## src/rtl/button_edge_detector.sv

```systemverilog
// Push-button conditioner: two-flop synchronizer, counter-based debounce, and a
// one-clock strobe on every accepted press (debounced falling edge of the active-low input).
module button_edge_detector #(
    parameter int DEBOUNCE_CYCLES = 50000
) (
    input  logic clock,
    input  logic reset,
    input  logic button_value,
    output logic negative_edge_detected
);

    localparam int            COUNT_W    = $clog2(DEBOUNCE_CYCLES + 1);
    localparam logic [COUNT_W-1:0] COUNT_LAST = COUNT_W'(DEBOUNCE_CYCLES - 1);

    logic               sync1;
    logic               sync2;
    logic               stable;
    logic [COUNT_W-1:0] count;

    logic               stable_next;
    logic [COUNT_W-1:0] count_next;
    logic               pulse_next;

    // Reset value 1 matches the released level, so reset never looks like a press.
    // NOTE: non-blocking assignments keep both flops sampling the same edge; blocking
    // here would collapse the two-stage synchronizer into one stage.
    always_ff @(posedge clock) begin
        if (reset) begin
            sync1 <= 1'b1;
            sync2 <= 1'b1;
        end else begin
            sync1 <= button_value;
            sync2 <= sync1;
        end
    end

    // NOTE: every output gets a default first so no path through this block infers a latch.
    always_comb begin
        stable_next = stable;
        count_next  = '0;
        pulse_next  = 1'b0;
        if (sync2 != stable) begin
            if (count == COUNT_LAST) begin
                stable_next = sync2;
                pulse_next  = ~sync2;
            end else begin
                count_next = count + 1'b1;
            end
        end
    end

    always_ff @(posedge clock) begin
        if (reset) begin
            stable                 <= 1'b1;
            count                  <= '0;
            negative_edge_detected <= 1'b0;
        end else begin
            stable                 <= stable_next;
            count                  <= count_next;
            negative_edge_detected <= pulse_next;
        end
    end

endmodule

```

## config.mk

```make
export PLATFORM = asap7
export DESIGN_NAME = button_edge_detector
export DESIGN_NICKNAME = d
export VERILOG_FILES = /design/src/rtl/button_edge_detector.sv
export SDC_FILE = /design/constraint.sdc
export NUM_CORES = 1
export LEC_CHECK = 0
export ABC_CLOCK_PERIOD_IN_PS = 270
export BUFFER_PORTS_ARGS = -buffer_cell BUFx2_ASAP7_75t_R
export CAP_MARGIN = 20
export CORE_MARGIN = 1.5
export CORE_UTILIZATION = 59
export CORNER = TC
export CTS_CLUSTER_DIAMETER = 8
export DETAILED_ROUTE_END_ITERATION = 16
export PLACE_DENSITY = 0.79
export SYNTH_ARGS = -nofsm -noshare
export SYNTH_HDL_FRONTEND = slang
export SYNTH_SLANG_ARGS = --single-unit
```

## constraint.sdc

```tcl
# times in ps, capacitances in fF
create_clock -name clock -period 270 [get_ports clock]
set_input_delay 27 -clock clock [delete_from_list [all_inputs] [get_ports clock]]
set_output_delay 27 -clock clock [all_outputs]
set_load 3 [all_outputs]
```

---- Yosys cells after proc, flatten, opt, wreduce, memory -nomap -nowiden ----
Cells that the tools add are included.
Widths: inputs -> output; s select.
word-level totals
  register bits after elaboration ......... 20
  bits of input ports ..................... 3
  output and inout port bits .............. 1
  word-level logic and storage cells ...... 14
operators by class
  add/subtract/negate cells ............... 1
  equality and inequality tests ........... 2
  bitwise operators ....................... 3
  reductions and logical operators ........ 3
operator list
  cell                   count
  $add 16x1->16 const B  1
  $eq 16x16->1 const B   1
  $reduce_or 3->1        2
  $not 1->1              3
  $reduce_and 2->1       1
  $ne 1x1->1             1

---- Logic depth before layout (Yosys ltp) ----
  depth after elaboration ................. 3
  depth in mapped cells ................... 6
  mapped depth without buffers ............ 4

---- Worst setup path before layout ----
No wires, ideal clock.
  path kind ............................... reg2reg
  start ................................... register count[0]
  end ..................................... register count[12]
  setup time .............................. 20.2 ps
  data arrival time ....................... 232.2 ps
  required time ........................... 249.8 ps
  slack ................................... 17.7 ps
  cell stages (with the launch flop) ...... 6
  buffers on the path ..................... 1
  clock period less this slack ............ 252.3 ps
  cell sequence ........................... DFFHQNx1 -> OR4x1 -> BUFx6f -> OR5x1 -> OAI21x1 -> OA211x2
on the way
  cells in the longest elaborated chain, start to end .. 2
  elaborated cells between the ends (all ways) .. 3
  classes of those cells .................. add/sub: 1; eq/ne: 1; reduce/logical: 1
ends and longest elaborated chain
  element                                                                RTL line  RTL
  start: declaration                                                     18        logic [COUNT_W-1:0] count;
  start signal: assignment                                               59        count <= count_next;
  parallel branches: the longest is 2 deep, another holds $add 16x1->16  --
Several ways; the timed one is not identified.
A chain may end at the register's enable or synchronous reset.

---- Worst setup path after layout ----
  start ................................... register count[3]
  end ..................................... register count[14]
Same word-level chain as after synthesis.

==> flow_summary.yaml <==
sta:
  tightest_slew_ps: 75.4
  final.min_clock_period_ps: 255
  max_freq_mhz: 3910
  grt_setup_unrepaired: "false"
  skew_ps: 4.71
  finalSetupViolCount: 0
  finalCritPeriodShare_pct: 94.6
  fin_setup_tns_ps: 0
  slew_headroom_pct: 76.4
  whs_ps: 13.7
  hold_viol_final: 0
  setup_slack_ps: 14.5
  finalMaxSlewViolations: 0
critical_path:
  path_class: "flop to flop"
  crit_path_start_kind: "flop"
  end_kind: "flop"
  arrival_ps: 292
  crit_fanout: 9
  worst_ep_required_time_ps: 307
synth:
  yosys_warnings: 1
  ys_seq_elements: 20
  yosys.cell_types.count: 22
  synth.largest_area_cell: "DFFHQNx1"
  synth.top_cell.area_share_pct: 44.8
  synthesis.nets: 100
  syn_area_sq_um: 13.0
  ys_seq_area_share_pct: 44.8
  synth_comb_area_leader: "simple AND/OR/NAND/NOR gates"
  avgSynthCellArea_sq_um: 0.134
  synth-compound-area-share_pct: 10.3
  synth_area_leaders: "DFFHQNx1 (45%), OR4x1 (7.1%), AND3x1 (6.7%)"
  postSynthCellCount: 97
  yosys.area_share.simple_pct: 34.3
  synth_fa_ha_area_share_pct: 0
  synth_xor_area_share_pct: 5.04
route:
  wl_m3_um: 107
  viasPerCell: 6.12
  wl_m4_um: 21
  routedLengthm2_um: 80
  drtPass1Iterations: 2
  drt-total-wl_um: 216
  antenna_left: 0
  num_vias: 912
  wl_per_cell_um: 1.45
  initialDrtViolationCount: 7
  drc: 0
placement:
  place_ws_ps: 16.5
  place_area_sq_um: 15.1
  gp_congestion: 0.509
  portBuffers: 3
  hpwl_um: 166
clock_tree:
  clkTransAtPathRegs_ps: 35
  cts_buffers: 3
  tritoncts: "done"
  htreeDepth: 1
  ctsRootBufferMaster: "BUFx2"
  cts_max_path_buffers: 2
  cts.sinks: 20
  clk_latency_ps: 48
power_and_ir_drop:
  peakVddDrop_mv: 3.81
  seqPwrFrac_pct: 64.1
  swShare_pct: 21.3
  p_leak_nw: 15.2
  internal_power_mw: 0.108
  p_per_area_mw_per_mm2: 8780
  p_sw_mw: 0.0292
  clockPowerShare_pct: 33.0
  comb_power_share_pct: 2.9
floorplan:
  initial_core_util_pct: 64.9
  die_width_um: 7.70
  die_h_um: 7.70
  dieArea_sq_um: 59.2
  ios: 4
  core_area_sq_um: 20.1
  fp-row-count: 16
outcome:
  status: "finished clean"
cells_and_area:
  drive_gt1_share_pct: 32.5
  finalNetCount: 121
  syn2layout_area_growth_pct: 19.7
  multi_input_area_sq_um: 6.46
  fillers: 108
  final_area_sq_um: 15.6
  n_antenna_cell: 0
  regArea_sq_um: 5.83
worst_hold_path:
  hold_class: "input pin to flop"
global_routing:
  track_usage_pct: 4.88
  overflow: 0
  grt_max_degree: 12
  first_global_vias: 877
  grt_pass1_wl_um: 364
flow_run:
  max_cap_viol_count: 0
==> final timing paths <==
| path | start | to | slack, ps | cells past startpoint |
|---|---|---|---|---|
| worst min-delay path | reset | stable | 14 | 3 |
| worst max-delay path | count[3] | count[14] | 15 | 4 |
| worst min register to register | sync1 | sync2 | 48 | 1 |
| worst max register to register | count[3] | count[14] | 15 | 4 |
==> logic make-up (layout without fill, tap and decap cells) <==
group                  count (synthesis)  after routing
AND/OR/NAND/NOR                       48             48
flip-flops                            20             20
buffers and inverters                 13             33
AO/OA/AOI/OAI                         12             12
XOR/XNOR                               4              4
==> placed cells by master, fill, tap and decap left out, types with 2 or more instances in the layout <==
| master | synthesis | final |
|---|---|---|
| OR2x2 | 3 | 3 |
| DFFHQNx1 | 20 | 20 |
| XOR2x2 | 2 | 2 |
| INVx1 | 10 | 10 |
| AND3x1 | 10 | 10 |
| OA211x2 | 3 | 3 |
| NAND2x1 | 9 | 9 |
| OAI21x1 | 6 | 6 |
| OR4x1 | 9 | 9 |
| OR3x1 | 7 | 7 |
| AND2x2 | 5 | 5 |
| BUFx2 | 2 | 8 |
| BUFx3 | 0 | 14 |
| AO21x1 | 2 | 2 |
==> layer usage <==
layer	vias to the layer above	share of wire, %	track usage, %
M1	374	-	-
M2	472	37	10.2
M3	59	50	9.76
M4	7	9.7	1.76
M5	0	2.8	1.87
M6	0	0	0
M7	-	0	0
==> synthesized netlist by cell type <==
cell / count
AOI21x1: 1
NAND2x1: 9
NOR2x1: 1
AND4x1: 1
OR2x2: 3
OR4x1: 9
XNOR2x2: 1
AND5x1: 1
INVx1: 10
OR5x1: 1
BUFx2: 2
BUFx6f: 1
AND2x2: 5
OAI21x1: 6
AND2x4: 1
XNOR2x1: 1
DFFHQNx1: 20
AO21x1: 2
OA211x2: 3
OR3x1: 7
AND3x1: 10
XOR2x2: 2
==> repair_timing <==
item | in CTS | in global routing
endpoints found under the setup margin | 0 | 0
hold endpoints to repair | 2 | 0
hold buffers | 2 | 0
resized for setup | 0 | 0
setup buffers | 0 | 0
==> worst max-delay path: stages (launching register included) <==
cell and delay [ps]:
DFFHQNx1 60, OR4x1 60, OR4x1 72, OAI21x1 22, OA211x2 29
==> flip-flops by register name, summed over array words and instances (netlist names) <==
register and count:
count 16, negative_edge_detected 1, stable 1, sync1 1
sync2 1
==> area by class of cell <==
cell class / count / share of cell area, %
clock buffer: 4 / 2.15
inverter: 10 / 2.81
multi-input combinational: 64 / 41.4
sequential: 20 / 37.4
tap: 32 / 5.99
timing repair buffer: 19 / 10.2
==> power groups by stage <==
stage	clock, mW	sequential [mW]	combinational (mW)
2_1_floorplan	0	0.0917	0.00210
3_3_place_gp	0	0.0916	0.00343
3_5_place_dp	0	0.0916	0.00350
4_1_cts	0.0451	0.0877	0.00399
5_1_grt	0.0481	0.0877	0.00421
6_report	0.0452	0.0877	0.00401
==> stage by stage <==
step | util [%] | cells | power [mW]
after floorplan | - | 97 | 0.0938
after global placement | 75.3 | 143 | 0.0950
after detailed placement | 75.3 | 143 | 0.0951
after CTS | 77.7 | 149 | 0.137
after global routing | 77.7 | 149 | 0.140
final | 77.7 | 149 | 0.137
Note: power is estimated with default switching activity, not from simulation.
